This design was run with modified .lib files in place of the original ASAP7 PDK's. Gate delays, capacitances and power were changed (see the excerpt below), so these are not the results of the original ASAP7. The PDK's .lef, .gds and wire RC files are unchanged.

**src/rtl/id_stage_pipe_if.sv**
```systemverilog
// id_stage_pipe bus: IF-side valid/ready + instruction + flush,
// write-back port, and the registered ID/EX bundle towards EX.
// Ports: slave = decode stage, master = surrounding pipeline.
interface id_stage_pipe_if #(
  parameter int XLEN = 32,
  parameter int RW   = 5
);
  logic            i_valid;
  logic            o_ready;
  logic [31:0]     i_instruccion;
  logic            i_flush;
  logic            i_RegWrite;
  logic [RW-1:0]   i_WriteReg;
  logic [XLEN-1:0] i_WriteData;
  logic            o_valid;
  logic            i_ready;
  logic [XLEN-1:0] o_register1;
  logic [XLEN-1:0] o_register2;
  logic [XLEN-1:0] o_constante;
  logic [RW-1:0]   o_rs1;
  logic [RW-1:0]   o_rs2;
  logic [RW-1:0]   o_WriteReg;
  logic            o_RegWrite;
  logic            o_ALUSrc;
  logic            o_MemWrite;
  logic            o_MemRead;
  logic            o_Branch;
  logic            o_MemToReg;
  logic            o_SLTc;
  logic [2:0]      o_ALUControl;
  logic [1:0]      o_BranchOp;
  logic            o_illegal;

  modport slave (
    input  i_valid, i_instruccion, i_flush,
    input  i_RegWrite, i_WriteReg, i_WriteData, i_ready,
    output o_ready, o_valid,
    output o_register1, o_register2, o_constante,
    output o_rs1, o_rs2, o_WriteReg,
    output o_RegWrite, o_ALUSrc, o_MemWrite, o_MemRead,
    output o_Branch, o_MemToReg, o_SLTc,
    output o_ALUControl, o_BranchOp, o_illegal
  );

  modport master (
    output i_valid, i_instruccion, i_flush,
    output i_RegWrite, i_WriteReg, i_WriteData, i_ready,
    input  o_ready, o_valid,
    input  o_register1, o_register2, o_constante,
    input  o_rs1, o_rs2, o_WriteReg,
    input  o_RegWrite, o_ALUSrc, o_MemWrite, o_MemRead,
    input  o_Branch, o_MemToReg, o_SLTc,
    input  o_ALUControl, o_BranchOp, o_illegal
  );
endinterface

```
**src/rtl/id_stage_pipe.sv**
```systemverilog
// Decode stage: regfile, imm gen, control, ALU ctl, ID/EX register with
// valid/ready, load-use stall, flush, illegal flag. Ports: i_clk, i_rst_n
// (async low), bus (id_stage_pipe_if.slave). Macro ID_WB_BYPASS_EN: same-cycle WB->read bypass.
module id_stage_pipe #(
  parameter int XLEN         = 32,
  parameter int NREG         = 32,
  parameter int HAZARD_CHECK = 1
) (
  input  logic           i_clk,
  input  logic           i_rst_n,
  id_stage_pipe_if.slave bus
);
  localparam int RW = $clog2(NREG);

  localparam logic [6:0] OP_R = 7'b0110011;
  localparam logic [6:0] OP_I = 7'b0010011;
  localparam logic [6:0] OP_L = 7'b0000011;
  localparam logic [6:0] OP_S = 7'b0100011;
  localparam logic [6:0] OP_B = 7'b1100011;

  localparam logic [2:0] ALU_AND = 3'b000;
  localparam logic [2:0] ALU_OR  = 3'b001;
  localparam logic [2:0] ALU_ADD = 3'b010;
  localparam logic [2:0] ALU_SUB = 3'b110;
  localparam logic [2:0] ALU_SLT = 3'b111;

  typedef struct packed {
    logic            valid;
    logic [XLEN-1:0] rd1;
    logic [XLEN-1:0] rd2;
    logic [XLEN-1:0] imm;
    logic [RW-1:0]   rs1;
    logic [RW-1:0]   rs2;
    logic [RW-1:0]   wr;
    logic            reg_write;
    logic            alu_src;
    logic            mem_write;
    logic            mem_read;
    logic            branch;
    logic            mem_to_reg;
    logic            sltc;
    logic [2:0]      alu_ctl;
    logic [1:0]      br_op;
    logic            illegal;
  } id_ex_t;

  id_ex_t          ex_d, ex_q, dec;
  logic [XLEN-1:0] rf_d [NREG];
  logic [XLEN-1:0] rf_q [NREG];

  logic [31:0]     inst;
  logic [6:0]      opc;
  logic [2:0]      f3;
  logic [RW-1:0]   rs1, rs2;
  logic            is_r, is_i, is_l, is_s, is_b;
  logic            wb_en, hazard, load;
  logic [XLEN-1:0] imm_i, imm_s, imm_b;
  logic [XLEN-1:0] rd1, rd2;
  logic            unused_inst;

  assign inst = bus.i_instruccion;
  assign opc  = inst[6:0];
  assign f3   = inst[14:12];
  assign rs1  = inst[15 +: RW];
  assign rs2  = inst[20 +: RW];
  // index bits above RW are intentionally dropped
  assign unused_inst = ^inst;

  assign is_r = (opc == OP_R);
  assign is_i = (opc == OP_I);
  assign is_l = (opc == OP_L);
  assign is_s = (opc == OP_S);
  assign is_b = (opc == OP_B);

  assign imm_i = {{(XLEN-12){inst[31]}}, inst[31:20]};
  assign imm_s = {{(XLEN-12){inst[31]}}, inst[31:25], inst[11:7]};
  assign imm_b = {{(XLEN-12){inst[31]}}, inst[7], inst[30:25],
                  inst[11:8], 1'b0};

  assign wb_en = bus.i_RegWrite & (bus.i_WriteReg != '0);

  always_comb begin
    rd1 = rf_q[rs1];
    rd2 = rf_q[rs2];
`ifdef ID_WB_BYPASS_EN
    if (wb_en && bus.i_WriteReg == rs1) rd1 = bus.i_WriteData;
    if (wb_en && bus.i_WriteReg == rs2) rd2 = bus.i_WriteData;
`endif
  end

  always_comb begin
    dec       = '0;
    dec.valid = 1'b1;
    dec.rd1   = rd1;
    dec.rd2   = rd2;
    dec.rs1   = rs1;
    dec.rs2   = rs2;
    dec.wr    = inst[7 +: RW];
    unique case (1'b1)
      is_r, is_i: begin
        dec.reg_write = 1'b1;
        dec.alu_src   = is_i;
        dec.imm       = is_i ? imm_i : '0;
        unique case (f3)
          3'b000: dec.alu_ctl = (is_r && inst[30]) ? ALU_SUB : ALU_ADD;
          3'b111: dec.alu_ctl = ALU_AND;
          3'b110: dec.alu_ctl = ALU_OR;
          3'b010: dec.alu_ctl = ALU_SLT;
          3'b011: begin
            dec.alu_ctl = ALU_SLT;
            dec.sltc    = 1'b1;
          end
          default: dec.illegal = 1'b1;
        endcase
      end
      is_l: begin
        dec.alu_ctl    = ALU_ADD;
        dec.alu_src    = 1'b1;
        dec.mem_read   = 1'b1;
        dec.mem_to_reg = 1'b1;
        dec.reg_write  = 1'b1;
        dec.imm        = imm_i;
      end
      is_s: begin
        dec.alu_ctl   = ALU_ADD;
        dec.alu_src   = 1'b1;
        dec.mem_write = 1'b1;
        dec.imm       = imm_s;
      end
      is_b: begin
        dec.alu_ctl = ALU_SUB;
        dec.branch  = 1'b1;
        dec.imm     = imm_b;
        unique case (f3)
          3'b000:  dec.br_op = 2'b00;
          3'b001:  dec.br_op = 2'b01;
          3'b100:  dec.br_op = 2'b10;
          3'b101:  dec.br_op = 2'b11;
          default: dec.illegal = 1'b1;
        endcase
      end
      default: dec.illegal = 1'b1;
    endcase
    // an undecodable word travels as a flagged no-op
    if (dec.illegal) begin
      dec.reg_write  = 1'b0;
      dec.alu_src    = 1'b0;
      dec.mem_write  = 1'b0;
      dec.mem_read   = 1'b0;
      dec.branch     = 1'b0;
      dec.mem_to_reg = 1'b0;
      dec.sltc       = 1'b0;
      dec.alu_ctl    = '0;
      dec.br_op      = '0;
      dec.imm        = '0;
    end
  end

  generate
    if (HAZARD_CHECK != 0) begin : g_hz
      logic use1, use2;
      assign use1 = is_r | is_i | is_l | is_s | is_b;
      assign use2 = is_r | is_s | is_b;
      assign hazard = ex_q.valid & ex_q.mem_read & (ex_q.wr != '0) &
                      ((use1 & (ex_q.wr == rs1)) |
                       (use2 & (ex_q.wr == rs2)));
    end else begin : g_nohz
      assign hazard = 1'b0;
    end
  endgenerate

  assign load        = ~ex_q.valid | bus.i_ready;
  assign bus.o_ready = load & ~hazard;

  always_comb begin
    ex_d = ex_q;
    if (bus.i_flush) begin
      ex_d = '0;
    end else if (load) begin
      // hazard or no input: bubble, instruction waits upstream
      ex_d = (bus.i_valid && !hazard) ? dec : '0;
    end
  end

  always_comb begin
    rf_d = rf_q;
    if (wb_en) rf_d[bus.i_WriteReg] = bus.i_WriteData;
  end

  always_ff @(posedge i_clk or negedge i_rst_n) begin
    if (!i_rst_n) begin
      ex_q <= '0;
      for (int i = 0; i < NREG; i++) rf_q[i] <= '0;
    end else begin
      ex_q <= ex_d;
      rf_q <= rf_d;
    end
  end

  assign bus.o_valid      = ex_q.valid;
  assign bus.o_register1  = ex_q.rd1;
  assign bus.o_register2  = ex_q.rd2;
  assign bus.o_constante  = ex_q.imm;
  assign bus.o_rs1        = ex_q.rs1;
  assign bus.o_rs2        = ex_q.rs2;
  assign bus.o_WriteReg   = ex_q.wr;
  assign bus.o_RegWrite   = ex_q.reg_write;
  assign bus.o_ALUSrc     = ex_q.alu_src;
  assign bus.o_MemWrite   = ex_q.mem_write;
  assign bus.o_MemRead    = ex_q.mem_read;
  assign bus.o_Branch     = ex_q.branch;
  assign bus.o_MemToReg   = ex_q.mem_to_reg;
  assign bus.o_SLTc       = ex_q.sltc;
  assign bus.o_ALUControl = ex_q.alu_ctl;
  assign bus.o_BranchOp   = ex_q.br_op;
  assign bus.o_illegal    = ex_q.illegal;
endmodule

```
**src/flat_wrapper.sv**
```systemverilog
// flat-port wrapper written by rule: the top's interface ports become plain ports
module id_stage_pipe_flat 
#(
  parameter int XLEN         = 32,
  parameter int NREG         = 32,
  parameter int HAZARD_CHECK = 1
)
  (i_clk, i_rst_n, bus_i_valid, bus_i_instruccion, bus_i_flush, bus_i_RegWrite, bus_i_WriteReg, bus_i_WriteData, bus_i_ready, bus_o_ready, bus_o_valid, bus_o_register1, bus_o_register2, bus_o_constante, bus_o_rs1, bus_o_rs2, bus_o_WriteReg, bus_o_RegWrite, bus_o_ALUSrc, bus_o_MemWrite, bus_o_MemRead, bus_o_Branch, bus_o_MemToReg, bus_o_SLTc, bus_o_ALUControl, bus_o_BranchOp, bus_o_illegal);
  id_stage_pipe_if #(.XLEN(XLEN), .RW(($clog2(NREG)))) bus_i ();
  input  logic i_clk;
  input  logic i_rst_n;
  input wire logic [$bits(bus_i.i_valid)-1:0] bus_i_valid;
  input wire logic [$bits(bus_i.i_instruccion)-1:0] bus_i_instruccion;
  input wire logic [$bits(bus_i.i_flush)-1:0] bus_i_flush;
  input wire logic [$bits(bus_i.i_RegWrite)-1:0] bus_i_RegWrite;
  input wire logic [$bits(bus_i.i_WriteReg)-1:0] bus_i_WriteReg;
  input wire logic [$bits(bus_i.i_WriteData)-1:0] bus_i_WriteData;
  input wire logic [$bits(bus_i.i_ready)-1:0] bus_i_ready;
  output wire logic [$bits(bus_i.o_ready)-1:0] bus_o_ready;
  output wire logic [$bits(bus_i.o_valid)-1:0] bus_o_valid;
  output wire logic [$bits(bus_i.o_register1)-1:0] bus_o_register1;
  output wire logic [$bits(bus_i.o_register2)-1:0] bus_o_register2;
  output wire logic [$bits(bus_i.o_constante)-1:0] bus_o_constante;
  output wire logic [$bits(bus_i.o_rs1)-1:0] bus_o_rs1;
  output wire logic [$bits(bus_i.o_rs2)-1:0] bus_o_rs2;
  output wire logic [$bits(bus_i.o_WriteReg)-1:0] bus_o_WriteReg;
  output wire logic [$bits(bus_i.o_RegWrite)-1:0] bus_o_RegWrite;
  output wire logic [$bits(bus_i.o_ALUSrc)-1:0] bus_o_ALUSrc;
  output wire logic [$bits(bus_i.o_MemWrite)-1:0] bus_o_MemWrite;
  output wire logic [$bits(bus_i.o_MemRead)-1:0] bus_o_MemRead;
  output wire logic [$bits(bus_i.o_Branch)-1:0] bus_o_Branch;
  output wire logic [$bits(bus_i.o_MemToReg)-1:0] bus_o_MemToReg;
  output wire logic [$bits(bus_i.o_SLTc)-1:0] bus_o_SLTc;
  output wire logic [$bits(bus_i.o_ALUControl)-1:0] bus_o_ALUControl;
  output wire logic [$bits(bus_i.o_BranchOp)-1:0] bus_o_BranchOp;
  output wire logic [$bits(bus_i.o_illegal)-1:0] bus_o_illegal;
  assign bus_i.i_valid = bus_i_valid;
  assign bus_i.i_instruccion = bus_i_instruccion;
  assign bus_i.i_flush = bus_i_flush;
  assign bus_i.i_RegWrite = bus_i_RegWrite;
  assign bus_i.i_WriteReg = bus_i_WriteReg;
  assign bus_i.i_WriteData = bus_i_WriteData;
  assign bus_i.i_ready = bus_i_ready;
  assign bus_o_ready = bus_i.o_ready;
  assign bus_o_valid = bus_i.o_valid;
  assign bus_o_register1 = bus_i.o_register1;
  assign bus_o_register2 = bus_i.o_register2;
  assign bus_o_constante = bus_i.o_constante;
  assign bus_o_rs1 = bus_i.o_rs1;
  assign bus_o_rs2 = bus_i.o_rs2;
  assign bus_o_WriteReg = bus_i.o_WriteReg;
  assign bus_o_RegWrite = bus_i.o_RegWrite;
  assign bus_o_ALUSrc = bus_i.o_ALUSrc;
  assign bus_o_MemWrite = bus_i.o_MemWrite;
  assign bus_o_MemRead = bus_i.o_MemRead;
  assign bus_o_Branch = bus_i.o_Branch;
  assign bus_o_MemToReg = bus_i.o_MemToReg;
  assign bus_o_SLTc = bus_i.o_SLTc;
  assign bus_o_ALUControl = bus_i.o_ALUControl;
  assign bus_o_BranchOp = bus_i.o_BranchOp;
  assign bus_o_illegal = bus_i.o_illegal;
  id_stage_pipe #(.XLEN(XLEN), .NREG(NREG), .HAZARD_CHECK(HAZARD_CHECK)) u_core (.i_clk(i_clk), .i_rst_n(i_rst_n), .bus(bus_i));
endmodule
```
**config.mk**
```make
export PLATFORM = asap7
export DESIGN_NAME = id_stage_pipe_flat
export DESIGN_NICKNAME = d
export VERILOG_FILES = /design/src/rtl/id_stage_pipe_if.sv /design/src/rtl/id_stage_pipe.sv /design/src/flat_wrapper.sv
export SDC_FILE = /design/constraint.sdc
export NUM_CORES = 2
export LEC_CHECK = 0
export BC_NLDM_LIB_FILES = /design/modified/asap7sc7p5t_AO_RVT_FF_nldm_211120.lib /design/modified/asap7sc7p5t_INVBUF_RVT_FF_nldm_220122.lib /design/modified/asap7sc7p5t_OA_RVT_FF_nldm_211120.lib /design/modified/asap7sc7p5t_SIMPLE_RVT_FF_nldm_211120.lib /design/modified/asap7sc7p5t_SEQ_RVT_FF_nldm_220123.lib
export BUFFER_PORTS_ARGS = -buffer_cell BUFx2_ASAP7_75t_R
export CAP_MARGIN = 20
export CORE_MARGIN = 1
export CORE_UTILIZATION = 35
export CORNER = BC
export CTS_CLUSTER_SIZE = 28
export DETAILED_ROUTE_END_ITERATION = 12
export MAX_ROUTING_LAYER = M5
export PLACE_DENSITY = 0.58
export REMOVE_ABC_BUFFERS = 1
export SLEW_MARGIN = 40
export SYNTH_ARGS = -nofsm -noshare
export SYNTH_HDL_FRONTEND = slang
export SYNTH_SLANG_ARGS = --single-unit
```
**constraint.sdc**
```tcl
# times in ps, capacitances in fF
create_clock -name i_clk -period 650 [get_ports i_clk]
set_clock_uncertainty 20 [all_clocks]
set_input_delay 0 -clock i_clk [delete_from_list [all_inputs] [get_ports i_clk]]
set_output_delay 0 -clock i_clk [all_outputs]
set_load 2 [all_outputs]
```
**asap7_excerpts/config.mk**
```make
# Some lines of asap7/config.mk
# A value set with ?= is a default, which the design's own settings replace.
export DONT_USE_CELLS          = *x1p*_ASAP7* *xp*_ASAP7*
export DONT_USE_CELLS          += SDF* ICG*
export IO_PLACER_H             ?= M4
export IO_PLACER_V             ?= M5
export MIN_ROUTING_LAYER       ?= M2
export MIN_CLK_ROUTING_LAYER   ?= M4
export MAX_ROUTING_LAYER       ?= M7
```
**asap7_excerpts/tech.lef**
```lef
# Some lines of asap7/lef/asap7_tech_1x_201209.lef
LAYER M2
  TYPE ROUTING ;
  DIRECTION HORIZONTAL ;
  WIDTH 0.018 ;
  PITCH 0.045 0.036 ;
END M2
LAYER M3
  TYPE ROUTING ;
  DIRECTION VERTICAL ;
  PITCH 0.036 ;
  WIDTH 0.018 ;
END M3
LAYER M4
  TYPE ROUTING ;
  DIRECTION HORIZONTAL ;
  PITCH 0.048 ;
  WIDTH 0.024 ;
END M4
LAYER M5
  TYPE ROUTING ;
  DIRECTION VERTICAL ;
  PITCH 0.048 ;
  WIDTH 0.024 ;
END M5
LAYER M6
  TYPE ROUTING ;
  DIRECTION HORIZONTAL ;
  PITCH 0.064 ;
  WIDTH 0.032 ;
END M6
LAYER M7
  TYPE ROUTING ;
  DIRECTION VERTICAL ;
  PITCH 0.064 ;
  WIDTH 0.032 ;
  TYPE ROUTING ;
  DIRECTION VERTICAL ;
END M7
# Some lines of asap7/lef/asap7sc7p5t_28_R_1x_220121a.lef
SITE asap7sc7p5t
  CLASS CORE ;
  SIZE 0.054 BY 0.270 ;
END asap7sc7p5t
```
**asap7_excerpts/setRC.tcl**
```tcl
# Some lines of asap7/setRC.tcl
# Resistance in kohm and capacitance in fF, per um of wire. Final timing uses extracted values instead.
set_layer_rc -layer M2 -resistance 4.62311E-02 -capacitance 1.84542E-01
set_layer_rc -layer M3 -resistance 3.63251E-02 -capacitance 1.53955E-01
set_layer_rc -layer M4 -resistance 2.03083E-02 -capacitance 1.89434E-01
set_layer_rc -layer M5 -resistance 1.93005E-02 -capacitance 1.71593E-01
set_layer_rc -layer M6 -resistance 1.18619E-02 -capacitance 1.76146E-01
set_layer_rc -layer M7 -resistance 1.25311E-02 -capacitance 1.47030E-01
set_wire_rc -signal -resistance 3.23151E-02 -capacitance 1.73323E-01
set_wire_rc -clock -resistance 5.13971E-02 -capacitance 1.44549E-01
```
**asap7_excerpts/modified/cells.lib**
```liberty
/* Modified .lib (not the original ASAP7 values) */
/* Excerpt of the modified library that the flow read. Cells: for some kinds of gate, the type with
   the most total area after synthesis. Some cells of the worst setup path after layout are
   included. Some of that path's arcs have their delay table, with only the index points near the
   path's slews and loads. Where several tables fit an arc's edges, the slowest sets its delay;
   tables that set no delay on this path are left out. The other tables are samples, cut to their
   first index points. Units and nominal conditions, the same in each file, are given once. Other
   cells, attributes and tables are omitted. */
/* /design/modified/asap7sc7p5t_AO_RVT_FF_nldm_211120.lib (modified) */
library (asap7sc7p5t_AO_RVT_FF_nldm_211120) {
  delay_model : table_lookup;
  capacitive_load_unit (1,ff);
  leakage_power_unit : "1pW";
  time_unit : "1ps";
  voltage_unit : "1V";
  nom_voltage : 0.77;
  lu_table_template (delay_template_7x7_x1) {
    variable_1 : input_net_transition;
    variable_2 : total_output_net_capacitance;
  }
  power_lut_template (power_template_7x7_x1) {
    variable_1 : input_transition_time;
    variable_2 : total_output_net_capacitance;
  }
  cell (AO21x1_ASAP7_75t_R) {
    area : 0.08748;
    leakage_power () {
      value : 136.145;
    }
    pin (Y) {
      direction : output;
      function : "(A1 * A2) + (B)";
      internal_power () {
        related_pin : "B";
        when : "(!A1 * !A2)";
        rise_power (power_template_7x7_x1) {
          index_1 ("5, 10");
          index_2 ("0.72, 1.44");
          values ( \
            "0.123317, 0.129119", \
            "0.117396, 0.12217" \
          );
        }
      }
    }
    pin (A1) {
      direction : input;
      capacitance : 0.880411;
      rise_capacitance : 0.880411;
      fall_capacitance : 0.868468;
    }
    pin (A2) {
      direction : input;
      capacitance : 0.900526;
      rise_capacitance : 0.900526;
      fall_capacitance : 0.900281;
    }
    pin (B) {
      direction : input;
      capacitance : 0.900937;
      rise_capacitance : 0.890082;
      fall_capacitance : 0.900937;
    }
  }
  cell (AO32x1_ASAP7_75t_R) {
    area : 0.11664;
    pin (Y) {
      direction : output;
      function : "(A1 * A2 * A3) + (B1 * B2)";
      timing () {
        related_pin : "A3";
        timing_sense : positive_unate;
        timing_type : combinational;
        when : "(A1 * A2 * B1 * !B2)";
        cell_fall (delay_template_7x7_x1) {
          index_1 ("5, 10, 20");
          index_2 ("0.72, 1.44");
          values ( \
            "28.1324, 31.3193", \
            "29.6517, 32.8455", \
            "32.7601, 35.9548" \
          );
        }
      }
    }
    pin (A1) {
      direction : input;
      capacitance : 0.789425;
      rise_capacitance : 0.782467;
      fall_capacitance : 0.789425;
    }
    pin (A2) {
      direction : input;
      capacitance : 0.667027;
      rise_capacitance : 0.667027;
      fall_capacitance : 0.662271;
    }
    pin (A3) {
      direction : input;
      capacitance : 0.734776;
      rise_capacitance : 0.734776;
      fall_capacitance : 0.729641;
    }
    pin (B1) {
      direction : input;
      capacitance : 0.689991;
      rise_capacitance : 0.688926;
      fall_capacitance : 0.689991;
    }
    pin (B2) {
      direction : input;
      capacitance : 0.629186;
      rise_capacitance : 0.629186;
      fall_capacitance : 0.621896;
    }
  }
}
/* /design/modified/asap7sc7p5t_INVBUF_RVT_FF_nldm_220122.lib (modified) */
library (asap7sc7p5t_INVBUF_RVT_FF_nldm_211120) {
  lu_table_template (delay_template_7x7_x1) {
    variable_1 : input_net_transition;
    variable_2 : total_output_net_capacitance;
  }
  cell (BUFx2_ASAP7_75t_R) {
    area : 0.0729;
    leakage_power () {
      value : 143.515;
    }
    pin (Y) {
      direction : output;
      function : "A";
    }
    pin (A) {
      direction : input;
      capacitance : 0.605894;
      rise_capacitance : 0.605894;
      fall_capacitance : 0.605541;
    }
  }
  cell (BUFx3_ASAP7_75t_R) {
    area : 0.08748;
    pin (Y) {
      direction : output;
      function : "A";
      timing () {
        related_pin : "A";
        timing_sense : positive_unate;
        timing_type : combinational;
        cell_fall (delay_template_7x7_x1) {
          index_1 ("20, 40, 80");
          index_2 ("11.52, 23.04");
          values ( \
            "36.4118, 49.1274", \
            "43.31, 56.086", \
            "52.9441, 65.8183" \
          );
        }
      }
    }
    pin (A) {
      direction : input;
      capacitance : 0.728189;
      rise_capacitance : 0.728034;
      fall_capacitance : 0.728189;
    }
  }
  cell (INVx1_ASAP7_75t_R) {
    area : 0.04374;
    leakage_power () {
      value : 47.9458;
    }
    pin (Y) {
      direction : output;
      function : "!A";
      timing () {
        related_pin : "A";
        timing_sense : negative_unate;
        timing_type : combinational;
        cell_rise (delay_template_7x7_x1) {
          index_1 ("5, 10, 20");
          index_2 ("0.72, 1.44, 2.88");
          values ( \
            "8.85466, 12.2215, 18.8144", \
            "11.3745, 15.0885, 21.6517", \
            "14.9405, 19.8739, 27.6478" \
          );
        }
      }
    }
    pin (A) {
      direction : input;
      capacitance : 0.806785;
      rise_capacitance : 0.80674;
      fall_capacitance : 0.806785;
    }
  }
}
/* /design/modified/asap7sc7p5t_OA_RVT_FF_nldm_211120.lib (modified) */
library (asap7sc7p5t_OA_RVT_FF_nldm_211120) {
  lu_table_template (delay_template_7x7_x1) {
    variable_1 : input_net_transition;
    variable_2 : total_output_net_capacitance;
  }
  power_lut_template (power_template_7x7_x1) {
    variable_1 : input_transition_time;
    variable_2 : total_output_net_capacitance;
  }
  cell (OA211x2_ASAP7_75t_R) {
    area : 0.11664;
    leakage_power () {
      value : 232.924;
    }
    pin (Y) {
      direction : output;
      function : "(A1 * B * C) + (A2 * B * C)";
      internal_power () {
        related_pin : "C";
        when : "(!A1 * A2 * B)";
        rise_power (power_template_7x7_x1) {
          index_1 ("5, 10, 20");
          index_2 ("1.44, 2.88");
          values ( \
            "0.14996, 0.15388", \
            "0.148569, 0.152357", \
            "0.146843, 0.150043" \
          );
        }
      }
    }
    pin (A1) {
      direction : input;
      capacitance : 0.643988;
      rise_capacitance : 0.6386;
      fall_capacitance : 0.643988;
    }
    pin (A2) {
      direction : input;
      capacitance : 0.678799;
      rise_capacitance : 0.67838;
      fall_capacitance : 0.678799;
    }
    pin (B) {
      direction : input;
      capacitance : 0.52005;
      rise_capacitance : 0.52005;
      fall_capacitance : 0.512046;
    }
    pin (C) {
      direction : input;
      capacitance : 0.532241;
      rise_capacitance : 0.532241;
      fall_capacitance : 0.522579;
    }
  }
  cell (OA33x2_ASAP7_75t_R) {
    area : 0.1458;
    pin (Y) {
      direction : output;
      function : "(A1 * B1) + (A1 * B2) + (A1 * B3) + (A2 * B1) + (A2 * B2) + (A2 * B3) + (A3 * B1) + (A3 * B2) + (A3 * B3)";
      timing () {
        related_pin : "A1";
        timing_sense : positive_unate;
        timing_type : combinational;
        when : "(!A2 * !A3 * B1 * B2 * B3)";
        cell_fall (delay_template_7x7_x1) {
          index_1 ("20, 40");
          index_2 ("2.88, 5.76, 11.52");
          values ( \
            "43.893, 49.9506, 60.002", \
            "47.9406, 54.0127, 64.0523" \
          );
        }
      }
    }
    pin (A1) {
      direction : input;
      capacitance : 0.688452;
      rise_capacitance : 0.687373;
      fall_capacitance : 0.688452;
    }
    pin (A2) {
      direction : input;
      capacitance : 0.653794;
      rise_capacitance : 0.652289;
      fall_capacitance : 0.653794;
    }
    pin (A3) {
      direction : input;
      capacitance : 0.730115;
      rise_capacitance : 0.730115;
      fall_capacitance : 0.721567;
    }
    pin (B1) {
      direction : input;
      capacitance : 0.729276;
      rise_capacitance : 0.720276;
      fall_capacitance : 0.729276;
    }
    pin (B2) {
      direction : input;
      capacitance : 0.70616;
      rise_capacitance : 0.697087;
      fall_capacitance : 0.70616;
    }
    pin (B3) {
      direction : input;
      capacitance : 0.772172;
      rise_capacitance : 0.772172;
      fall_capacitance : 0.771801;
    }
  }
}
/* /design/modified/asap7sc7p5t_SIMPLE_RVT_FF_nldm_211120.lib (modified) */
library (asap7sc7p5t_SIMPLE_RVT_FF_nldm_250407) {
  lu_table_template (delay_template_7x7) {
    variable_1 : input_net_transition;
    variable_2 : total_output_net_capacitance;
  }
  cell (AND2x2_ASAP7_75t_R) {
    area : 0.08748;
    cell_leakage_power : 124.29;
    leakage_power () {
      value : 124.29;
    }
    pin (Y) {
      direction : output;
      function : "(A * B)";
    }
    pin (A) {
      direction : input;
      capacitance : 0.701253;
      rise_capacitance : 0.701253;
      fall_capacitance : 0.687253;
    }
    pin (B) {
      direction : input;
      capacitance : 0.715494;
      rise_capacitance : 0.714412;
      fall_capacitance : 0.715494;
    }
  }
  cell (AND3x1_ASAP7_75t_R) {
    area : 0.08748;
    pin (Y) {
      direction : output;
      function : "(A * B * C)";
      timing () {
        related_pin : "B";
        timing_sense : positive_unate;
        timing_type : combinational;
        cell_fall (delay_template_7x7) {
          index_1 ("40, 80, 160");
          index_2 ("0.72, 1.44");
          values ( \
            "22.2139, 24.6312", \
            "28.0794, 30.6596", \
            "35.996, 38.8821" \
          );
        }
      }
    }
    pin (A) {
      direction : input;
      capacitance : 0.810119;
      rise_capacitance : 0.809003;
      fall_capacitance : 0.810119;
    }
    pin (B) {
      direction : input;
      capacitance : 0.759434;
      rise_capacitance : 0.759434;
      fall_capacitance : 0.745582;
    }
    pin (C) {
      direction : input;
      capacitance : 0.800317;
      rise_capacitance : 0.800317;
      fall_capacitance : 0.785513;
    }
  }
  cell (NAND2x1_ASAP7_75t_R) {
    area : 0.08748;
    cell_leakage_power : 106.613;
    leakage_power () {
      value : 106.613;
    }
    pin (Y) {
      direction : output;
      function : "(!A) + (!B)";
      timing () {
        related_pin : "A";
        timing_sense : negative_unate;
        timing_type : combinational;
        cell_rise (delay_template_7x7) {
          index_1 ("5, 10, 20");
          index_2 ("0.72, 1.44");
          values ( \
            "14.1915, 17.8557", \
            "17.191, 20.877", \
            "22.4986, 26.8843" \
          );
        }
      }
    }
    pin (A) {
      direction : input;
      capacitance : 1.18688;
      rise_capacitance : 1.18688;
      fall_capacitance : 1.14984;
    }
    pin (B) {
      direction : input;
      capacitance : 1.1886;
      rise_capacitance : 1.18683;
      fall_capacitance : 1.1886;
    }
  }
  cell (NOR2x1_ASAP7_75t_R) {
    area : 0.08748;
    cell_leakage_power : 78.4427;
    leakage_power () {
      value : 78.4427;
    }
    pin (Y) {
      direction : output;
      function : "(!A * !B)";
      timing () {
        related_pin : "A";
        timing_sense : negative_unate;
        timing_type : combinational;
        cell_rise (delay_template_7x7) {
          index_1 ("5, 10, 20");
          index_2 ("0.72, 1.44");
          values ( \
            "8.64918, 11.0573", \
            "10.2028, 12.6877", \
            "12.2043, 15.167" \
          );
        }
      }
    }
    pin (A) {
      direction : input;
      capacitance : 1.30733;
      rise_capacitance : 1.2633;
      fall_capacitance : 1.30733;
    }
    pin (B) {
      direction : input;
      capacitance : 1.32503;
      rise_capacitance : 1.32503;
      fall_capacitance : 1.32268;
    }
  }
  cell (OR3x1_ASAP7_75t_R) {
    area : 0.08748;
    cell_leakage_power : 193.666;
    leakage_power () {
      value : 193.666;
    }
    pin (Y) {
      direction : output;
      function : "(A) + (B) + (C)";
    }
    pin (A) {
      direction : input;
      capacitance : 0.758286;
      rise_capacitance : 0.758286;
      fall_capacitance : 0.756862;
    }
    pin (B) {
      direction : input;
      capacitance : 0.711297;
      rise_capacitance : 0.697694;
      fall_capacitance : 0.711297;
    }
    pin (C) {
      direction : input;
      capacitance : 0.749671;
      rise_capacitance : 0.734469;
      fall_capacitance : 0.749671;
    }
  }
  cell (OR4x1_ASAP7_75t_R) {
    area : 0.10206;
    pin (Y) {
      direction : output;
      function : "(A) + (B) + (C) + (D)";
      timing () {
        related_pin : "D";
        timing_sense : positive_unate;
        timing_type : combinational;
        cell_fall (delay_template_7x7) {
          index_1 ("10, 20");
          index_2 ("0.72, 1.44");
          values ( \
            "49.9176, 55.3812", \
            "52.7793, 58.258" \
          );
        }
      }
    }
    pin (A) {
      direction : input;
      capacitance : 0.762039;
      rise_capacitance : 0.762039;
      fall_capacitance : 0.760241;
    }
    pin (B) {
      direction : input;
      capacitance : 0.711828;
      rise_capacitance : 0.698487;
      fall_capacitance : 0.711828;
    }
    pin (C) {
      direction : input;
      capacitance : 0.710307;
      rise_capacitance : 0.695613;
      fall_capacitance : 0.710307;
    }
    pin (D) {
      direction : input;
      capacitance : 0.731314;
      rise_capacitance : 0.715337;
      fall_capacitance : 0.731314;
    }
  }
  cell (TIEHIx1_ASAP7_75t_R) {
    area : 0.04374;
    cell_leakage_power : 1.79023;
    leakage_power () {
      value : 1.79023;
    }
    pin (H) {
      direction : output;
      function : "1";
    }
  }
  cell (XNOR2x2_ASAP7_75t_R) {
    area : 0.16038;
    cell_leakage_power : 308.73;
    leakage_power () {
      value : 308.73;
    }
    pin (Y) {
      direction : output;
      function : "(A * B) + (!A * !B)";
      timing () {
        related_pin : "A";
        timing_sense : negative_unate;
        timing_type : combinational;
        when : "!B";
        cell_fall (delay_template_7x7) {
          index_1 ("40, 80, 160");
          index_2 ("1.44, 2.88, 5.76");
          values ( \
            "35.2516, 38.1252, 42.8729", \
            "40.2363, 43.104, 47.8659", \
            "46.8455, 49.724, 54.4842" \
          );
        }
      }
    }
    pin (A) {
      direction : input;
      capacitance : 1.36362;
      rise_capacitance : 1.35555;
      fall_capacitance : 1.36362;
    }
    pin (B) {
      direction : input;
      capacitance : 1.27807;
      rise_capacitance : 1.27807;
      fall_capacitance : 1.15695;
    }
  }
}
/* /design/modified/asap7sc7p5t_SEQ_RVT_FF_nldm_220123.lib (modified) */
library (asap7sc7p5t_SEQ_RVT_FF_nldm_220123) {
  lu_table_template (delay_template_7x7) {
    variable_1 : input_net_transition;
    variable_2 : total_output_net_capacitance;
  }
  power_lut_template (passive_power_template_7x1) {
    variable_1 : input_transition_time;
  }
  cell (DFFASRHQNx1_ASAP7_75t_R) {
    area : 0.37908;
    leakage_power () {
      value : 484.304;
    }
    pin (QN) {
      direction : output;
      function : "IQN";
      timing () {
        related_pin : "CLK";
        timing_sense : non_unate;
        timing_type : rising_edge;
        cell_rise (delay_template_7x7) {
          index_1 ("10, 20");
          index_2 ("2.88, 5.76");
          values ( \
            "65.0534, 78.2128", \
            "68.7359, 81.8993" \
          );
        }
      }
    }
    pin (CLK) {
      direction : input;
      capacitance : 0.472963;
      rise_capacitance : 0.472963;
      fall_capacitance : 0.472781;
      internal_power () {
        when : "(!D * !RESETN * !SETN * !QN)";
        rise_power (passive_power_template_7x1) {
          index_1 ("5, 10");
          values ( \
            "0.3345, 0.32966" \
          );
        }
      }
    }
    pin (D) {
      direction : input;
      capacitance : 0.586023;
      rise_capacitance : 0.586023;
      fall_capacitance : 0.58328;
    }
    pin (RESETN) {
      direction : input;
      capacitance : 0.754734;
      rise_capacitance : 0.754734;
      fall_capacitance : 0.752285;
    }
    pin (SETN) {
      direction : input;
      capacitance : 1.09459;
      rise_capacitance : 1.09238;
      fall_capacitance : 1.09459;
    }
    ff (IQN,IQNN) {
      clear : "!SETN";
      clocked_on : "CLK";
      next_state : "!D";
      preset : "!RESETN";
    }
  }
}
```
(results with the modified .lib)
# ---- Word-level counts from Yosys, hierarchy flattened
# Cells that the tools add are included.
dict set report totals {
  latchBits 0
  rom_bits 0
  word_cells 132
  mem_count 0
  regBits 1149
  ram_bits 0
  output_inout_bits 126
}
dict set report op_classes {
  n_div 0
  n_eq_ne 14
  mul 0
  addsub 0
  n_reduce_logical 14
  shift 0
  muxes 31
  n_lt_le_gt_ge 4
  bitwise 20
}
# cell n
set op_table {}
lappend op_table {{$bwmux W1024} 1}
lappend op_table {{$mux W125} 3}
lappend op_table {{$bmux W32 S5} 2}
lappend op_table {{$mux W32} 7}
lappend op_table {{$demux W32 S5} 1}
lappend op_table {{$pmux W32 S4} 1}
lappend op_table {{$ge A6 B6 Y1 const B} 3}
lappend op_table {{$not A5 Y6} 3}
lappend op_table {{$pmux W3 S3} 2}
lappend op_table {{$eq A7 B6 Y1 const B} 2}
lappend op_table {{$eq A3 B3 Y1 const B} 4}
lappend op_table {{$mux W12} 1}
lappend op_table {{$eq A5 B5 Y1} 2}
lappend op_table {{$reduce_bool A5 Y1} 2}
lappend op_table {{$mux W1} 8}
lappend op_table {{$or A1 B1 Y1} 8}
lappend op_table {{$and A1 B1 Y1} 7}
lappend op_table {{$eq A7 B2 Y1 const B} 1}
lappend op_table {{$eq A7 B5 Y1 const B} 1}
lappend op_table {{$eq A7 B7 Y1 const B} 1}
lappend op_table {{$eq A3 B2 Y1 const B} 2}
lappend op_table {{$lt A6 B1 Y1 const B} 1}
lappend op_table {{$pmux W2 S3} 1}
lappend op_table {{$reduce_or A2 Y1} 3}
lappend op_table {{13 further kinds} 16}

# ---- Longest topological paths before layout
dict set report logic_depth {
  ltp_word 13
  ltp_mapped 11
}

# ---- Worst setup path before layout
# Ideal clock, no wire load.
dict set report synth_path {
  path_type {reg-to-reg}
  from {register u_core.ex_q (netlist bit u_core.bus.o_WriteReg[1])}
  to {register u_core.ex_q (netlist bit u_core.bus.o_register2[27])}
  required_ps 621.8
  t_arrival_ps 339.7
  period_less_slack_ps 367.9
  slack_ps 282.1
  setup_time_ps 8.2
  path_stages_with_launch 9
  cell_sequence {DFFASRHQNx1 > XNOR2x2 > OR4x1 > OA33x2 > OA211x2 > BUFx3 > BUFx3 > OA211x2 > AO21x1}
}
dict set report synth_between {
  elab_chain_len 9
  word_cells_on_any_way 13
  cone_classes {eq/ne (2); mux (3); bitwise (5); reduce/logical (3)}
}
# element line
set synth_rtl {}
lappend synth_rtl {{start, declared} id_stage_pipe.sv:47} ;# id_ex_t ex_d, ex_q, dec;
lappend synth_rtl {{start signal, assigned} id_stage_pipe.sv:192} ;# ex_q <= '0;
lappend synth_rtl {{start signal, assigned} id_stage_pipe.sv:195} ;# ex_q <= ex_d;
lappend synth_rtl {{$eq A5 B5 Y1 (on tied branches)} {id_stage_pipe.sv:165, id_stage_pipe.sv:166}}
lappend synth_rtl {{$and A1 B1 Y1 (on tied branches)} {id_stage_pipe.sv:165, id_stage_pipe.sv:166}}
lappend synth_rtl {{$or A1 B1 Y1} id_stage_pipe.sv:165} ;# ((use1 & (ex_q.wr == rs1)) |
lappend synth_rtl {{$and A1 B1 Y1 *} id_stage_pipe.sv:164} ;# assign hazard = ex_q.valid & ex_q.mem_read & (ex_q.wr != '0) &
lappend synth_rtl {{$logic_not A1 Y1 *} id_stage_pipe.sv:181} ;# ex_d = (bus.i_valid && !hazard) ? dec : '0;
lappend synth_rtl {{$logic_and A1 B1 Y1 *} id_stage_pipe.sv:181}
lappend synth_rtl {{$mux W125 *} id_stage_pipe.sv:181}
lappend synth_rtl {{$mux W125 *} id_stage_pipe.sv:179} ;# end else if (load) begin
lappend synth_rtl {{$mux W125 *} id_stage_pipe.sv:177} ;# if (bus.i_flush) begin
# Mark *: on every way between the ends. The rest lies on a longest branch, timed or not. The select of a mux whose other input is x is not followed.
# A chain may end at the register's enable or synchronous reset.

# ---- Worst setup path after layout
dict set report layout_path {
  from {register u_core.ex_q (netlist bit u_core.bus.o_WriteReg[1])}
  to {register u_core.ex_q (netlist bit u_core.bus.o_SLTc)}
}
# The elaborated chain is that of the path after synthesis.

# ---- The excerpt's cells in the synthesized netlist
# lib_cell n total_area_um2
set synth_cell_usage {}
lappend synth_cell_usage {DFFASRHQNx1 1097 415.851}
lappend synth_cell_usage {AO21x1 1286 112.499}
lappend synth_cell_usage {OA211x2 770 89.813}
lappend synth_cell_usage {NOR2x1 1000 87.480}
lappend synth_cell_usage {NAND2x1 712 62.286}
lappend synth_cell_usage {BUFx2 688 50.155}
lappend synth_cell_usage {INVx1 612 26.769}
lappend synth_cell_usage {AND2x2 153 13.384}
lappend synth_cell_usage {OA33x2 65 9.477}
lappend synth_cell_usage {OR3x1 101 8.835}
lappend synth_cell_usage {AO32x1 42 4.899}
lappend synth_cell_usage {BUFx3 55 4.811}
lappend synth_cell_usage {AND3x1 20 1.750}
lappend synth_cell_usage {XNOR2x2 9 1.443}
lappend synth_cell_usage {OR4x1 7 0.714}
lappend synth_cell_usage {TIEHIx1 1 0.044}
lappend synth_cell_usage {{other types (16)} 724 83.704}
lappend synth_cell_usage {total 7342 973.915}

# ---- Slew, load and delay along the final worst setup path
# Loads are pin plus wire capacitance. Wire resistance can move a delay away from a plain table lookup.
dict set report layout_launch {
  path_type {reg-to-reg}
  launch_clock_arrival_ps 113.9
}
# lib_cell arc edge_in_out input_wire_delay_ps input_slew_ps fanout load_cap_fF cell_delay_ps
set layout_path_arcs {}
lappend layout_path_arcs {DFFASRHQNx1 {CLK -> QN} {rise -> rise} 0.0 19.6 4 5.18 78.9}
lappend layout_path_arcs {XNOR2x2 {A -> Y} {rise -> fall} 0.6 57.0 1 1.17 36.8}
lappend layout_path_arcs {OR4x1 {D -> Y} {fall -> fall} 0.1 11.5 1 1.08 53.0}
lappend layout_path_arcs {OA33x2 {A1 -> Y} {fall -> fall} 0.1 22.3 3 3.02 44.6}
lappend layout_path_arcs {OA211x2 {A2 -> Y} {fall -> fall} 0.3 20.6 4 7.01 43.7}
lappend layout_path_arcs {BUFx3 {A -> Y} {fall -> fall} 1.0 33.3 19 16.66 45.5}
lappend layout_path_arcs {AND3x1 {B -> Y} {fall -> fall} 2.0 46.7 1 0.75 23.3}
lappend layout_path_arcs {BUFx2 {A -> Y} {fall -> fall} 0.1 8.5 2 1.75 21.0}
lappend layout_path_arcs {AO32x1 {A3 -> Y} {fall -> fall} 0.1 10.9 1 0.97 31.0}
lappend layout_path_arcs {BUFx2 {A -> Y} {fall -> fall} 0.1 15.2 1 0.88 22.1}
lappend layout_path_arcs {BUFx2 {A -> Y} {fall -> fall} 0.1 8.1 1 1.05 19.3}
lappend layout_path_arcs {BUFx2 {A -> Y} {fall -> fall} 0.1 8.4 1 0.80 18.9}
dict set report layout_capture {
  t_arrival_ps 556.6
  required_ps 734.0
  slack_ps 177.4
}

(results with the modified .lib)
==> qor.txt <==
Peak VDD IR -> 0.00374 V
Diode count -> 0
Pwr Total -> 8.55 mW
Crit Path Class -> flop to flop
Postcts setup bufs -> 0
Final setup viols -> 0
Worst-Skew Late Latency -> 116 ps
Share of cells above drive strength 1 -> 28.5%
Starting Density -> 35.1%
Cell Area, Synth -> 974 um^2
RSZ-0062 raised after global routing -> no
Worst min path class -> primary input to flop
CTS tree -> built
Syn-to-layout area delta -> 13.5%
Chip height -> 54.8 um
Vias/cell -> 8.42
DR WL/cell -> 3.41 um
Critical path startpoint category -> flop
Cell count after synthesis -> 7342
Async SR Flop Fraction -> 100%
Antenna viol nets, final -> 0
Cell Pwr Density -> 7730 nW/um^2
Deepest clock path buffer count -> 3
WP data required -> 734 ps
First-pass GRT wire length -> 44200 um
Pins Over Slew Limit -> 0
Worst EP arrival -> 557 ps
P_int -> 5.63 mW
Tightest Pin Transition -> 212 ps
Syn avg cell area -> 0.133 um^2
Psw -> 2.92 mW
Final Critical Period -> 473 ps
Leakage -> 1110 nW
CP Max Fanout -> 19
Gpl congestion -> 0.637
M2 Wirelength -> 11200 um
Max Freq -> 2120 MHz
Residual DRC -> 0
Die footprint -> 3000 um^2
Final Hold Viols -> 0
Core ar. -> 2770 um^2
Design Area, Final -> 1110 um^2
Final Net Count -> 8714
Critical Path End Type -> flop
Largest net degree at the start of global routing -> 99
Combinational group share of total power -> 29.6%
# clock sinks -> 1097
Placed wire-length estimate -> 19000 um
DR pass1 iterations -> 5
Clock root cell -> BUFx16f
Port Buffers -> 200
Routed WL -> 31600 um
Post-DP Area -> 1030 um^2
GR Overflow Total -> 0
Switch share -> 34.2%
Layout Cells excl Fill -> 9267
Num rows -> 195
Max Cap Viol -> 0
Most frequent cells in the layout -> 1286 x AO21x1, 1097 x DFFASRHQNx1, 1097 x TIEHIx1, 998 x NOR2x1, 770 x OA211x2
CTS Buf Count -> 55
Die Wd -> 54.8 um
Vias in the first global route -> 65000
Yosys cell types -> 32
WHS -> 5.19 ps
M3 WL -> 15800 um
Clk slew on worst S/H paths -> 23 ps
Boundary Pins -> 201
H-tree Lvls -> 2
Share of total power in the clock network -> 26.8%
Run status -> completed
Sequential power share -> 43.6%
Yosys reg bits -> 1097
Slew headroom -> 33.7%
Synth Flop Type -> DFFASRHQNx1
YS warnings -> 1
M4 wire length -> 3700 um
Final Cycle Share -> 72.7%
Commonest non-fill, non-tap cell in the layout -> AO21x1
Sequential share of the synthesized area -> 42.7%
Placed Cells -> 8684
Iter 0 DRT Violations -> 2316
GRT Util Overall -> 15.8%
Via count -> 78000
Setup TNS -> 0 ps
## synthesized netlist by cell type (54+ instances only)
cell / n / share of area (%)
AND2x2: 153 / 1.4
AO21x1: 1286 / 12
AO22x1: 54 / 0.73
AOI211x1: 64 / 1.1
BUFx2: 688 / 5.1
BUFx3: 55 / 0.49
DFFASRHQNx1: 1097 / 43
INVx1: 612 / 2.7
NAND2x1: 712 / 6.4
NOR2x1: 1000 / 9.0
OA211x2: 770 / 9.2
OA21x2: 323 / 3.4
OA33x2: 65 / 0.97
OAI22x1: 69 / 1.0
OR2x2: 100 / 0.90
OR3x1: 101 / 0.91
## area by class of cell
cell class | count | area [um^2]
multi-input combinational | 4867 | 476
tap | 587 | 17.1
clock inverter | 13 | 0.889
clock buffer | 85 | 30.5
sequential | 1097 | 416
timing repair buffer | 909 | 90.5
fill | 13100 | 1670
tie | 1097 | 48.0
inverter | 612 | 27.0
## worst max-delay path: stages, from the launching register on
cell	delay (ps)
DFFASRHQNx1	79
XNOR2x2	37
OR4x1	53
OA33x2	45
OA211x2	44
BUFx3	46
AND3x1	23
BUFx2	21
AO32x1	31
BUFx2	22
BUFx2	19
BUFx2	19
## final timing paths
check,from,end,slack [ps],depth (start not counted)
worst max-delay path,u_core.bus.o_WriteReg[1]$_DFFE_PN0P_,u_core.bus.o_SLTc$_DFFE_PN0P_,177,11
worst min-delay path,bus_i_instruccion[15],u_core.bus.o_rs1[0]$_DFFE_PN0P_,5,5
worst max register to register,u_core.bus.o_WriteReg[1]$_DFFE_PN0P_,u_core.bus.o_SLTc$_DFFE_PN0P_,177,11
worst min register to register,u_core.bus.o_constante[3]$_DFFE_PN0P_,u_core.bus.o_constante[3]$_DFFE_PN0P_,54,2
max in group asynchronous,i_rst_n,u_core.bus.o_register1[3]$_DFFE_PN0P_,369,12
min in group asynchronous,i_rst_n,u_core.rf_q[705]$_DFFE_PN0P_,28,9
## per-layer routing
metal | part of all wire [%] | global-route usage [%] | up-vias
M1 | - | - | 26400
M2 | 35 | 28.4 | 45100
M3 | 50 | 25.7 | 6028
M4 | 12 | 2.48 | 499
M5 | 2.8 | 2.27 | 0
M6 | 0 | - | 0
M7 | 0 | - | -
## what timing repair did
item                                     CTS  global route
hold buffers                             442             5
hold endpoints to repair                2125            18
endpoints found under the setup margin     0             0
## cell families after synthesis
group	count (synthesis)	synth area share [%]
and+or+nand+nor	2144	19.4
DFF	1097	42.7
xor gates and xnor gates	10	0.165
buffers and inverters	1377	8.69
other	1	0.00449
AOI/OAI and AO/OA	2713	29.0
## metrics by stage
stage               utilization, %  setup slack (ps)
floorplan                        -              -387
global placement              36.7               166
detailed placement            37.2               163
CTS                           39.5               121
global route                  39.9               172
finish                        39.9               177
## power groups by stage
stage,logic (mW),clock network (mW),registers (mW)
floorplan,1.97,0,3.72
global placement,2.37,0,3.78
detailed placement,2.40,0,3.78
CTS,2.48,2.31,3.72
global route,2.63,2.38,3.76
finish,2.53,2.29,3.73
## flip-flops by register name, summed over array words and instances (netlist names), 2 cells and up
signal,cells
u_core.rf_q,992
u_core.bus.o_register1,32
u_core.bus.o_register2,32
u_core.bus.o_constante,13
u_core.bus.o_WriteReg,5
u_core.bus.o_rs1,5
u_core.bus.o_rs2,5
u_core.bus.o_ALUControl,3
u_core.bus.o_BranchOp,2
(Power assumes the default switching activity.)
